`src/rtl/adsr_pkg.sv`:
```
// Shared types for the ADSR envelope: state encodings visible on state_o.
package adsr_pkg;

  typedef enum logic [2:0] {
    ADSR_IDLE    = 3'd0,
    ADSR_ATTACK  = 3'd1,
    ADSR_DECAY   = 3'd2,
    ADSR_SUSTAIN = 3'd3,
    ADSR_RELEASE = 3'd4
  } adsr_state_e;

endpackage : adsr_pkg

```
`src/rtl/adsr_scale.sv`:
```
// Combinational gain stage: signed sample times unsigned level, floor-shifted
// back down by the level width and truncated to the sample width.
module adsr_scale #(
  parameter int width_p     = 12,
  parameter int env_width_p = 8
) (
  input  logic signed [width_p-1:0]     sample,
  input  logic        [env_width_p-1:0] level,
  output logic signed [width_p-1:0]     scaled
);

  logic signed [width_p+env_width_p:0] product;
  logic                                unused_bits;

  // Zero-extending the level keeps it non-negative inside the signed multiply.
  assign product     = sample * $signed({1'b0, level});
  assign scaled      = product[env_width_p +: width_p];
  assign unused_bits = ^{product[env_width_p-1:0], product[width_p+env_width_p]};

endmodule : adsr_scale

```
`src/rtl/adsr_envelope.sv`:
```
// ADSR amplitude envelope applied to a sample stream, with one output register
// and pass-through backpressure; the envelope advances once per accepted sample.
module adsr_envelope
  import adsr_pkg::*;
#(
  parameter int width_p         = 12,
  parameter int env_width_p     = 8,
  parameter int attack_step_p   = 4,
  parameter int decay_step_p    = 1,
  parameter int sustain_level_p = 192,
  parameter int release_step_p  = 2
) (
  input  logic                      clk_i,
  input  logic                      reset_i,
  input  logic                      gate_i,
  input  logic signed [width_p-1:0] data_i,
  input  logic                      valid_i,
  output logic                      ready_o,
  output logic signed [width_p-1:0] data_o,
  output logic                      valid_o,
  input  logic                      ready_i,
  output logic [2:0]                state_o,
  output logic [env_width_p-1:0]    level_o
);

  // Handshake: a beat transfers on a cycle where valid and ready are both high;
  // valid/data hold while the consumer stalls, and ready is ~valid_o | ready_i.

  typedef logic signed [env_width_p+1:0] wide_t;

  localparam wide_t max_w     = wide_t'((1 << env_width_p) - 1);
  localparam wide_t attack_w  = wide_t'(attack_step_p);
  localparam wide_t decay_w   = wide_t'(decay_step_p);
  localparam wide_t sustain_w = wide_t'(sustain_level_p);
  localparam wide_t release_w = wide_t'(release_step_p);
  localparam logic [env_width_p-1:0] sustain_lvl = env_width_p'(sustain_level_p);

  adsr_state_e                   state_q;
  logic        [env_width_p-1:0] level_q;
  logic signed [width_p-1:0]     data_q;
  logic                          valid_q;
  logic signed [width_p-1:0]     scaled;
  logic                          accept;
  wide_t                         level_w;
  wide_t                         attack_sum;
  wide_t                         decay_diff;
  wide_t                         release_diff;

  adsr_scale #(
    .width_p    (width_p),
    .env_width_p(env_width_p)
  ) u_scale (
    .sample(data_i),
    .level (level_q),
    .scaled(scaled)
  );

  assign ready_o = ~valid_q | ready_i;
  assign accept  = valid_i & ready_o;

  // Two guard bits so overshoot and underflow are seen before clamping.
  assign level_w      = {2'b00, level_q};
  assign attack_sum   = level_w + attack_w;
  assign decay_diff   = level_w - decay_w;
  assign release_diff = level_w - release_w;

  always_ff @(posedge clk_i) begin
    if (reset_i) begin
      state_q <= ADSR_IDLE;
      level_q <= '0;
      data_q  <= '0;
      valid_q <= 1'b0;
    end else if (accept) begin
      data_q  <= scaled;
      valid_q <= 1'b1;
      case (state_q)
        ADSR_IDLE: begin
          level_q <= '0;
          if (gate_i) state_q <= ADSR_ATTACK;
        end
        ADSR_ATTACK: begin
          if (!gate_i) begin
            state_q <= ADSR_RELEASE;
          end else if (attack_sum >= max_w) begin
            level_q <= '1;
            state_q <= ADSR_DECAY;
          end else begin
            level_q <= attack_sum[env_width_p-1:0];
          end
        end
        ADSR_DECAY: begin
          if (!gate_i) begin
            state_q <= ADSR_RELEASE;
          end else if (decay_diff <= sustain_w) begin
            level_q <= sustain_lvl;
            state_q <= ADSR_SUSTAIN;
          end else begin
            level_q <= decay_diff[env_width_p-1:0];
          end
        end
        ADSR_SUSTAIN: begin
          if (!gate_i) state_q <= ADSR_RELEASE;
        end
        ADSR_RELEASE: begin
          if (gate_i) begin
            state_q <= ADSR_ATTACK;
          end else if (release_diff <= wide_t'(0)) begin
            level_q <= '0;
            state_q <= ADSR_IDLE;
          end else begin
            level_q <= release_diff[env_width_p-1:0];
          end
        end
        default: begin
          state_q <= ADSR_IDLE;
          level_q <= '0;
        end
      endcase
    end else if (ready_i) begin
      valid_q <= 1'b0;
    end
  end

  assign data_o  = data_q;
  assign valid_o = valid_q;
  assign state_o = state_q;
  assign level_o = level_q;

endmodule : adsr_envelope

```
`config.mk`:
```
export PLATFORM = asap7
export DESIGN_NAME = adsr_envelope
export DESIGN_NICKNAME = d
export VERILOG_FILES = /design/src/rtl/adsr_pkg.sv /design/src/rtl/adsr_scale.sv /design/src/rtl/adsr_envelope.sv
export SDC_FILE = /design/constraint.sdc
export NUM_CORES = 1
export LEC_CHECK = 0
export ABC_AREA = 0
export BUFFER_PORTS_ARGS = -buffer_cell BUFx2_ASAP7_75t_R
export CORE_MARGIN = 1
export CORE_UTILIZATION = 50
export CORNER = TC
export DETAILED_ROUTE_END_ITERATION = 6
export PLACE_DENSITY_LB_ADDON = 0.05
export SLEW_MARGIN = 20
export SYNTH_ARGS = -nofsm -noshare
export SYNTH_HDL_FRONTEND = slang
export SYNTH_HIERARCHICAL = 1
export SYNTH_MINIMUM_KEEP_SIZE = 0
export SYNTH_SLANG_ARGS = --single-unit
export TNS_END_PERCENT = 5
```
`constraint.sdc`:
```
# times in ps, capacitances in fF
create_clock -name clk_i -period 1160 [get_ports clk_i]
set_clock_uncertainty 20 [all_clocks]
set_input_delay 116 -clock clk_i [delete_from_list [all_inputs] [get_ports clk_i]]
set_output_delay 116 -clock clk_i [all_outputs]
set_load 2 [all_outputs]
```
==> results of run 1 <==
## how the worst max path moves through the flow
| stage | to | slack [ps] |
|---|---|---|
| final | data_o[11] | 258 |
| after global routing | data_o[11] | 221 |
| after CTS | data_o[11] | 250 |
| after detailed placement | data_o[11] | 258 |
| after global placement | data_o[11] | 272 |
| after floorplan | data_o[11] | 313 |
## placed cells by master (no fill, tap or decap), types with 20 or more instances in the layout
master,netlist,routed
AND2x2_ASAP7_75t_R,92,92
AND3x1_ASAP7_75t_R,23,23
BUFx2_ASAP7_75t_R,29,41
DFFHQNx1_ASAP7_75t_R,24,24
FAx1_ASAP7_75t_R,64,64
INVx1_ASAP7_75t_R,130,130
MAJx2_ASAP7_75t_R,20,20
NAND2x1_ASAP7_75t_R,30,30
OA21x2_ASAP7_75t_R,26,26
OR2x2_ASAP7_75t_R,28,28
XNOR2x2_ASAP7_75t_R,38,38
## logic make-up (layout without fill, tap and decap cells)
kind of cell,count (synthesis),in the layout,synth area share [%]
DFF,24,24,9.31
xor gates and xnor gates,56,56,12.0
adders and majority gates,84,84,20.9
AOI/OAI and AO/OA,101,101,16.4
buffers and inverters,174,178,12.5
and+or+nand+nor,232,232,29.0
## critical path, cell delays in order (launching register included)
cell and delay (ps):
DFFHQNx1_ASAP7_75t_R 78, INVx1_ASAP7_75t_R 63, XOR2x2_ASAP7_75t_R 51, XOR2x2_ASAP7_75t_R 34, AND2x2_ASAP7_75t_R 38, FAx1_ASAP7_75t_R 140, FAx1_ASAP7_75t_R 103, FAx1_ASAP7_75t_R 109
MAJx2_ASAP7_75t_R 49, OR2x2_ASAP7_75t_R 23, OA31x2_ASAP7_75t_R 30, AND2x2_ASAP7_75t_R 21, OA211x2_ASAP7_75t_R 35, OR4x1_ASAP7_75t_R 37, OR2x2_ASAP7_75t_R 23, OA211x2_ASAP7_75t_R 34
## sequential cells by signal, indices dropped and copies added (netlist names)
name / count
state_o: 3
data_o: 12
level_o: 8
valid_o: 1
## per-stage QoR
stage	hold slack [ps]	instance area, sq um	power [mW]
detailed placement	55.5	77.3	0.159
global route	57.8	77.7	0.180
global placement	55.5	77.3	0.158
floorplan	50.0	75.2	0.148
CTS	55.7	77.7	0.173
finish	55.3	77.7	0.172
## routing by layer
layer	GRT usage, %	vias to the layer above	share of wire [%]
M7	0	-	0
M6	0	0	0
M5	1.43	0	1.3
M4	0.803	18	5.2
M3	17.5	182	50
M2	21.8	2920	44
M1	-	1985	-
## area by class of cell
| class | count | area [sq um] | area share (%) |
|---|---|---|---|
| timing repair buffer | 42 | 3.08 | 3.96 |
| multi-input combinational | 473 | 58.8 | 75.7 |
| inverter | 132 | 5.80 | 7.47 |
| tap | 90 | 2.62 | 3.38 |
| sequential | 24 | 7.00 | 9.00 |
| clock buffer | 4 | 0.423 | 0.544 |
## power by group
group / switching, mW / total [mW] / internal [mW]
logic: 0.0643 / 0.126 / 0.0616
clock network: 0.00792 / 0.0142 / 0.00630
registers: 0.00284 / 0.0315 / 0.0287
total: 0.0751 / 0.172 / 0.0965
==> metrics list, run 1 <==
* Total power per unit cell area: 2210 nW/um^2
- After the flow finishes, the layout carries non-filler instances totaling 765.
- Dividing the detail-routed via count by the number of cells gives 6.67.
- Sort of element at the end of the critical path: flip-flop
- Critical hold path startpoint: data_o[10]
- Num rows: 45
- Worst-case register-to-register setup slack: 258 ps
* VDD IR-drop max: 584 uV
- After synthesis, the share of flip-flops with an asynchronous set or reset is 0%.
- Input and output buffers added on the ports amount to 41.
- After detailed routing, the wire length on M2 is 613 microns.
* TritonCTS sink count: 24
- The number of clock buffers added by TritonCTS is 3.
* Die width: 14.3 microns
- Fill cells in the final layout number 860.
* Count of inserted antenna diode cells: 0
* Vias in the first global route: 4900
- For this run, design rule violations remaining after detail routing come to 0.
- Avg Cell Area, Syn: 0.112 sq um
- Portion of synthesized cell area occupied by the leading cell type: 17.4%
* Cell taking the most area after synthesis: FAx1_ASAP7_75t_R
- The number of hold buffers added after CTS was 0.
* IO Pins: 42
- End point of the most critical hold path: data_o[10]
- Std-Cell Core Area: 148 sq um
- For the finished layout, the period the worst path requires is 902 ps.
* Core utilization of the finished layout: 52.4%
- Setup violations remaining at the end of the flow were counted as 0.
* Register-to-Register Path Depth: 15
- Setup repair after global routing left no endpoint under its margin.
* Measured slew at the worst slew-check pin: 237 ps
- Clk Latency, worst-skew pair: 55 ps
* Clock tree from TritonCTS: built
- The worst hold path passes through 2 cells.
* Syn Nets: 752
- Distinct cells, synth: 43
- Path category of the worst min-delay check: reg -> reg
* Static leakage: 72.3 nW
- The critical path in this run is classified as reg -> reg.
* Critical-path maximum fanout: 18
* Post-placement worst setup slack: 258 ps
- Across all layers, the routed design uses 5105 vias.
- The first global-routing pass estimated 2380 microns of wire.
- Most used flip-flop cell after synthesis: DFFHQNx1_ASAP7_75t_R
* Die outline area: 203 sq um
* Drt initial violations: 149
- Dividing the detail-routed wire length by the instance count gives 1.84 microns.
- CTS HTree Levels: 1
- The commonest cells after synthesis are INVx1_ASAP7_75t_R, AND2x2_ASAP7_75t_R, FAx1_ASAP7_75t_R, XNOR2x2_ASAP7_75t_R, NAND2x1_ASAP7_75t_R.
* Part of the Yosys area used for sequential elements: 9.31%
- Fmax: 1110 MHz
- The cell sitting at the root of the clock tree is a BUFx4_ASAP7_75t_R.
- Setup TNS: 0 ps
- DR WL M4: 73 microns
- Across the run, the number of max-cap violations was 0.
- Synthesized area: 75.2 sq um
- Initial Util: 50.7%
* Placer congestion estimate: 0.567
- The run finished with clean final reports.
- After detailed placement, the design holds a cell count of 761.
- The final layout contains 757 nets.
* Post-detail-place hpwl: 1150 microns
* Most common cell in the netlist: INVx1_ASAP7_75t_R
- Hold Violations, Final: 0
- Area growth, synth to finish: 3.39%
* Critical Path AT: 932 ps
- After layout, the worst path uses 77.8% of the clock period.
- The total overflow left after global routing is 0.
- The startpoint identified for the worst register-to-register timing path is level_o[0].
- The endpoint identified for the worst register-to-register timing path is data_o[11].
- Synthesis produced 671 cells.
* DR WL M3: 701 microns
* Residual antenna-violating net count after detailed routing: 0
- Worst relative slew slack: 25.8%
- After clock tree synthesis, the clock-pin slew on the worst setup and hold paths is 28 ps.
- Number of gates given a new drive strength after cts: 0
* Type of origin of the critical path: flip-flop
- Cells with a size suffix above 1 make up 45.3% of the layout.
* Warnings, synthesis: 33
- Global routing used 8.60% of the available tracks.
* Maximum number of pins on one net before global-route repair: 28
- Counting along the longest clock path gives a buffer depth of 2.
- Area contributors post-synth: FAx1_ASAP7_75t_R, AND2x2_ASAP7_75t_R, DFFHQNx1_ASAP7_75t_R
* Final routed wirelength across all metal layers: 1410 microns
* 1st-pass router iterations: 4
- Critical path origin: level_o[0]
* Floorplan die height: 14.3 microns
- Worst path required time: 1190 ps
- Buffers added to address setup during post-CTS repair amount to 0.
- The count of pins over their slew limit was 0.
* Setup slack of the critical path after layout: 258 ps
- Register bit total from synthesis: 24
(Power assumes the default switching activity.)
==> inputs of run 2 (changes only) <==
Settings changed: ABC_AREA 0 to 1.
Clock period 1160 ps to 910 ps, I/O delays scaled along.
==> run 2 against run 1 <==
Wire length rose by 6.7%; non-clock buffer count rose by 5; setup slack got worse by 190 ps; flip-flop and latch count did not move; critical path type unchanged.
==> metrics list, run 2 <==
- The number of cells upsized or downsized after cts is 0 (unchanged).
- The sum of net half-perimeters after detailed placement was 1290 microns (+12%).
- M3 layer usage reported by global route: 18.3% (+0.79 points)
- DRC violations left: 0 (unchanged)
- STA classifies the critical path startpoint as a flip-flop.
- Maximum number of pins on one net before global-route repair: 21 (-25%)
- The clock transition at the registers of the reported paths came to 30 ps (about the same).
- Most common cell in the netlist: INVx1_ASAP7_75t_R
- The via density per instance was 6.32 (-5.2%).
- Mapped Cells: 747 (+11%)
* Worst path required time: 933 ps (-257 ps)
- Syn Nets: 828 (+10%)
* Number of flip-flops in the largest register: 12 (unchanged)
- The area of the core was 158 sq um (+6.3%).
* Clock tree from TritonCTS: built
* Portion of synthesized cell area occupied by the leading cell type: 16.1% (-1.2 points)
* Static leakage: 73.7 nW (+1.9%)
* Setup Buffers After CTS: 0 (unchanged)
- The length of the first detailed-routing pass in iterations is 2 (-2).
- The total power divided by cell area is 3080 nW/um^2 (+40%).
- Unrepaired setup endpoints after global routing: false
- The total placed instance area came to 84.2 sq um (+8.9%).
- Die outline area: 217 sq um (+6.6%)
* Area used by multi-input combinational logic: 63.0 sq um (+7.2%)
* Residual antenna-violating net count after detailed routing: 0 (unchanged)
- Fin area: 84.6 sq um (+8.8%)
- The worst setup path is of the reg -> reg kind.
- The maximum root-to-sink buffer count is 2 (unchanged).
- The number of fill cells was 915 (+6.4%).
* Count of inserted antenna diode cells: 0 (unchanged)
- Fraction of layout cells with a size suffix above 1: 35.6% (-9.7 points)
- Part of the Yosys area used for sequential elements: 8.64% (-0.67 points)
* Post-route fraction of the period consumed by the critical path: 92.4% (+15 points)
- The global-route congestion overflow total came to 0 (unchanged).
- Clk Latency, worst-skew pair: 56 ps (about the same)
- The power spent charging and discharging nets is 0.126 mW (+67%).
- Drt initial violations: 114 (-23%)
- The cell-internal power is 0.135 mW (+40%).
- The library cell used most frequently in the layout, excluding fill and tap cells, is INVx1_ASAP7_75t_R.
* Cell taking the most area after synthesis: FAx1_ASAP7_75t_R
- Async set-or-reset flop fraction in the synthesized netlist: 0% (unchanged)
- Leading post-synthesis cells by instance count: INVx1_ASAP7_75t_R, AND2x2_ASAP7_75t_R, FAx1_ASAP7_75t_R, XOR2x2_ASAP7_75t_R, NAND2x1_ASAP7_75t_R
- The depth of the CTS H-tree came to 1 (unchanged).
* Setup TNS: 0 ps (unchanged)
- Switching fraction of total power: 48.2% (+4.5 points)
- Area contributors post-synth: FAx1_ASAP7_75t_R, AND2x2_ASAP7_75t_R, XOR2x2_ASAP7_75t_R
* Clock root buffer master: BUFx4_ASAP7_75t_R
* DR WL M3: 739 microns (+5.4%)
- IO Pins: 42 (unchanged)
- Num rows: 46 (+2.2%)
- Run status: finished, final reports clean
- The first-pass GRT wire length was 2530 microns (+6.5%).
* Register bit total from synthesis: 24 (unchanged)
* Min Clock Period, post-route: 841 ps (-60.9 ps)
- Clock buffer count from CTS: 3 (unchanged)
* Part of the power in registers: 15.8% (-2.5 points)
- Critical-path maximum fanout: 19 (+1)
- Fmax: 1190 MHz (+7.2%)
- DR WL M4: 94 microns (+29%)
- The overall routing resource usage was 8.90% (+0.30 points).
- The arrival time at the worst endpoint was 864 ps (-68 ps).
- Final routed wirelength across all metal layers: 1500 microns (+6.7%)
- Storage cell area: 7.00 sq um (unchanged)
* Wire length on M2: 649 microns (+5.9%)
- The number of buffer cells added on primary ports is 41 (unchanged).
- Synthesized area: 81.0 sq um (+7.7%)
- Hold Violations, Final: 0 (unchanged)
- VDD IR-drop max: 872 uV (+49%)
- Distinct cells, synth: 41 (-4.7%)
- Part of the power in the clock network: 7.1% (-1.2 points)
* Max-slew violation count: 0 (unchanged)
- The most used flip-flop cell after synthesis is DFFHQNx1_ASAP7_75t_R.
* M2 Use GR: 22.8% (+1.0 points)
* Final net count: 849 (+12%)
- Compared with the post-synthesis result, the final layout area differs by 4.45%.
- Max cap viols: 0 (unchanged)
- Number of buffers added to fix hold violations after cts: 0 (unchanged)
- Measured slew at the worst slew-check pin: 121 ps (-117 ps)
- Worst relative slew slack: 62.3% (+37 points)
* Initial Util: 51.4% (+0.68 points)
- The number of synthesis warnings was 33 (unchanged).
- Sort of element at the end of the critical path: flip-flop
* M4 routing resource usage after global routing: 0.945% (+0.14 points)
- The detailed-route via count was 5432 (+6.4%).
- The worst hold path belongs to the class in -> reg.
- M2 is the most crowded layer.
- The power share of the combinational group came to 77.1% (+3.7 points).
* TritonCTS sink count: 24 (unchanged)
- Die width: 14.7 microns (+3.3%)
- Vias in the first global route: 5265 (+7.4%)
- Worst hold margin: 43.9 ps (-11.4 ps)
- The final RePlAce weighted congestion was 0.577 (+1.8%).
- Avg Cell Area, Syn: 0.108 sq um (-3.2%)
* Final count of negative-setup-slack endpoints: 0 (unchanged)
* Final routed wire length divided by cell count: 1.75 microns (-5.0%)
- The y dimension of the die came to 14.7 microns (+3.3%).
- Leaving out fill and tap cells, the most frequent cells in the layout are INVx1_ASAP7_75t_R, AND2x2_ASAP7_75t_R, FAx1_ASAP7_75t_R.
## run 2: layout make-up
type | instances | area share, %
sequential | 24 | 8.27
multi-input combinational | 519 | 74.5
timing repair buffer | 47 | 4.15
tap | 92 | 3.17
inverter | 173 | 9.39
clock buffer | 4 | 0.500
## run 2: through the flow
step / setup slack [ps] / utilization, % / cells / power [mW]
after floorplan: 200 / - / 747 / 0.226
after global placement: 75.7 / 53.4 / 855 / 0.243
after detailed placement: 68.8 / 53.4 / 855 / 0.245
after CTS: 67.0 / 53.7 / 859 / 0.263
after global routing: 35.5 / 53.7 / 859 / 0.273
final: 68.9 / 53.7 / 859 / 0.261
## run 2: logic make-up after synthesis
kind of cell / share of synthesized area (%)
fa+ha+maj: 16.3
buf+inv: 13.5
xor+xnor: 10.9
compound gates: 21.2
simple gates: 29.4
flops: 8.64
## run 2: worst paths after layout
check                                start         end  slack, ps  cells past startpoint
worst max-delay path            level_o[1]  data_o[10]         69                     14
worst min-delay path               ready_i     valid_o         44                      4
worst max register to register  level_o[1]  data_o[10]         69                     14
worst min register to register     valid_o     valid_o         51                      3
## run 2: metal layers
metal  up-vias  part of all wire [%]
M1        2159                     -
M2        3039                    43
M3         212                    49
M4          22                   6.3
M5           0                   1.1
M6           0                     0
M7           -                     0
## run 2: worst max-delay path: stages, from the launching register on
cell,delay [ps]
DFFHQNx1_ASAP7_75t_R,84
INVx2_ASAP7_75t_R,56
AND2x2_ASAP7_75t_R,39
XOR2x2_ASAP7_75t_R,30
AO22x1_ASAP7_75t_R,54
FAx1_ASAP7_75t_R,124
FAx1_ASAP7_75t_R,94
FAx1_ASAP7_75t_R,119
XOR2x2_ASAP7_75t_R,50
AND2x2_ASAP7_75t_R,26
AO221x1_ASAP7_75t_R,27
AO21x1_ASAP7_75t_R,22
AO21x1_ASAP7_75t_R,23
XOR2x2_ASAP7_75t_R,32
OA21x2_ASAP7_75t_R,20
## run 2: power by group through the flow
| stage | clock network [mW] | logic, mW | registers, mW |
|---|---|---|---|
| after floorplan | 0 | 0.186 | 0.0405 |
| after global placement | 0 | 0.201 | 0.0426 |
| after detailed placement | 0 | 0.202 | 0.0426 |
| after CTS | 0.0189 | 0.202 | 0.0413 |
| after global routing | 0.0197 | 0.212 | 0.0415 |
| final | 0.0185 | 0.201 | 0.0413 |
==> inputs of run 3 (changes only) <==
Settings changed: CELL_PAD_IN_SITES_DETAIL_PLACEMENT set to 1, CELL_PAD_IN_SITES_GLOBAL_PLACEMENT set to 2, CORE_UTILIZATION 50 to 39.
==> run 3 against run 2 <==
Critical path depth is the same; wire length increased by 12%; design area rose by 0.45%; highest routed layer unchanged.
==> metrics list, run 3 (synthesized netlist as in run 2, its figures left out) <==
* Initial Util: 39.4% (-12 points)
- Setup repair after global routing left no endpoint under its margin.
- Worst path required time: 933 ps (about the same)
- Non-filler instance count after layout: 873 (+1.6%)
* Critical-path maximum fanout: 17 (-2)
- The depth of the CTS H-tree was 1 (unchanged).
- The actual transition at the worst max-transition pin came to 122 ps (+0.981 ps).
* Final routed wirelength across all metal layers: 1680 microns (+12%)
- The number of global-route vias before repair is 5613 (+6.6%).
* Final net count: 850 (+0.12%)
- Area post-placement: 84.7 sq um (+0.59%)
- STA classifies the critical path startpoint as a flip-flop.
- The hold violation total from the final report is 0 (unchanged).
- Path category of the worst min-delay check: in -> reg
- The run finished with clean final reports.
* Total power per unit cell area: 3060 nW/um^2 (-0.82%)
- Final routed wire length divided by cell count: 1.92 microns (+9.9%)
- Among cell families on the critical path, the largest total delay comes from adder cells.
- Placed cells: 870 (+1.8%)
- Most common cell after layout, fill and taps aside: INVx1_ASAP7_75t_R
- The top cell types in the final layout, fill and taps aside, are INVx1_ASAP7_75t_R, AND2x2_ASAP7_75t_R, FAx1_ASAP7_75t_R.
- Worst relative slew slack: 62.0% (-0.31 points)
- Setup TNS: 0 ps (unchanged)
- The sum of net half-perimeters after detailed placement is 1450 microns (+13%).
* Core utilization of the finished layout: 41.3% (-12 points)
- The design area was 85.0 sq um (+0.45%).
* Die width: 16.4 microns (+11%)
* Floorplan die height: 16.4 microns (+11%)
* Count of inserted antenna diode cells: 0 (unchanged)
- The number of hold buffers added after CTS is 0 (unchanged).
- Slowest cell delay on critical path: 124 ps (about the same)
- By startpoint and endpoint, the worst setup path is classified as reg -> reg.
* Max-slew violation count: 0 (unchanged)
* Number of buffers added on ports: 41 (unchanged)
- Post-detailed-route via-to-cell ratio: 6.29 (-0.57%)
- The share of post-route cells with drive strength above 1 was 35.6% (unchanged).
- TritonCTS sink count: 24 (unchanged)
- Post-placement worst setup slack: 75.8 ps (+7.03 ps)
* VDD IR-drop max: 704 uV (-19%)
- Number of gates given a new drive strength after cts: 0 (unchanged)
- Storage cell area: 7.00 sq um (unchanged)
- The arrival time at the worst endpoint came to 850 ps (-14 ps).
- The period utilization is 90.9% (-1.5 points).
* Cell chain of the critical path: INVx4 -> AND2x2 -> XOR2x2 -> AO22x1 -> FAx1 -> FAx1 -> FAx1 -> XOR2x2 -> AND2x2 -> AO221x1 -> AO21x1 -> AO21x1 -> XOR2x2 -> OA21x2
- Number of flip-flops in the largest register: 12 (unchanged)
- The number of maximum-capacitance constraint violations was 0 (unchanged).
- The number of fill cells came to 1426 (+56%).
- Placer congestion estimate: 0.558 (-3.4%)
- The top-level port count is 42 (unchanged).
- Area used by multi-input combinational logic: 63.0 sq um (unchanged)
- Std-Cell Core Area: 206 sq um (+30%)
* GR Util All Layers: 8.03% (-0.87 points)
- 1st-pass router iterations: 4 (+2)
- First-pass GRT wire length: 2830 microns (+12%)
- The setup fix buffers added after clock tree synthesis is 0 (unchanged).
- Number of buffers on the longest clock path: 2 (unchanged)
- Num rows: 53 (+15%)
- The worst setup path is captured at a flip-flop.
- Compared with the post-synthesis result, the final layout area differs by 4.92%.
- Residual antenna-violating net count after detailed routing: 0 (unchanged)
* Clock root buffer master: BUFx4_ASAP7_75t_R
- Static leakage: 73.7 nW (about the same)
- The minimum clock period after layout is 827 ps (-14.0 ps).
- Fmax: 1210 MHz (+1.7%)
* Maximum number of pins on one net before global-route repair: 21 (unchanged)
- Vias post-DR: 5489 (+1.0%)
* Clock tree from TritonCTS: built
- Number of buffer and inverter instances along the worst setup path: 1 (unchanged)
- Standard cell with the maximum stage delay on the critical path: FAx1_ASAP7_75t_R
* Final count of negative-setup-slack endpoints: 0 (unchanged)
* Setup slack of the critical path after layout: 82.9 ps (+14.0 ps)
* DRC violations left: 0 (unchanged)
- Drt initial violations: 102 (-11%)
- The clock transition at the registers of the reported paths was 28 ps (-2 ps).
- The die outline area is 269 sq um (+24%).
* Clock buffer count from CTS: 3 (unchanged)
* Clk Latency, worst-skew pair: 55 ps (about the same)
- The global-route congestion overflow total was 0 (unchanged).
==> run 3: cell count changes in the layout (fill, tap and decap cells not counted) <==
cell / before / now
BUFx3_ASAP7_75t_R: 6 / 7
BUFx4f_ASAP7_75t_R: 1 / 0
==> run 3: final timing paths <==
path / from / end / slack, ps / depth (start not counted)
hold reg to reg: valid_o / valid_o / 51 / 3
setup / recovery: level_o[2] / data_o[10] / 83 / 14
hold / removal: ready_i / valid_o / 45 / 4
setup reg to reg: level_o[2] / data_o[10] / 83 / 14
==> run 3: report_power, final <==
| part | internal [mW] | total, mW | switching, mW |
|---|---|---|---|
| Sequential | 0.0374 | 0.0413 | 0.00383 |
| Combinational | 0.0897 | 0.203 | 0.113 |
| Clock | 0.00606 | 0.0159 | 0.00986 |
| Total | 0.133 | 0.260 | 0.127 |
==> run 3: layer usage <==
metal	part of all wire [%]	GRT usage (%)	routed length (microns)
M5	0.95	0.720	16
M4	5.1	0.975	85
M3	49	16.4	827
M7	0	0	0
M2	45	20.7	747
M6	0	0	0
==> run 3: area by class of cell <==
class / instances / share of cell area [%]
repair buffers: 48 / 4.24
well taps: 106 / 3.64
multi-input cells: 519 / 74.2
clock buffers: 3 / 0.360
flip-flops and latches: 24 / 8.24
inverters: 173 / 9.35
==> run 3: worst reg2reg max path: stages (launching register included) <==
cell and delay [ps]:
DFFHQNx1_ASAP7_75t_R 95, INVx4_ASAP7_75t_R 39, AND2x2_ASAP7_75t_R 35, XOR2x2_ASAP7_75t_R 28
AO22x1_ASAP7_75t_R 54, FAx1_ASAP7_75t_R 125, FAx1_ASAP7_75t_R 96, FAx1_ASAP7_75t_R 122
XOR2x2_ASAP7_75t_R 51, AND2x2_ASAP7_75t_R 26, AO221x1_ASAP7_75t_R 27, AO21x1_ASAP7_75t_R 22
AO21x1_ASAP7_75t_R 23, XOR2x2_ASAP7_75t_R 32, OA21x2_ASAP7_75t_R 20
==> run 3: metrics by stage <==
| step | hold WS, ps | power (mW) |
|---|---|---|
| 6_report | 44.8 | 0.260 |
| 5_1_grt | 44.1 | 0.274 |
| 4_1_cts | 44.7 | 0.262 |
| 2_1_floorplan | 59.6 | 0.226 |
| 3_5_place_dp | 52.5 | 0.247 |
| 3_3_place_gp | 52.3 | 0.245 |
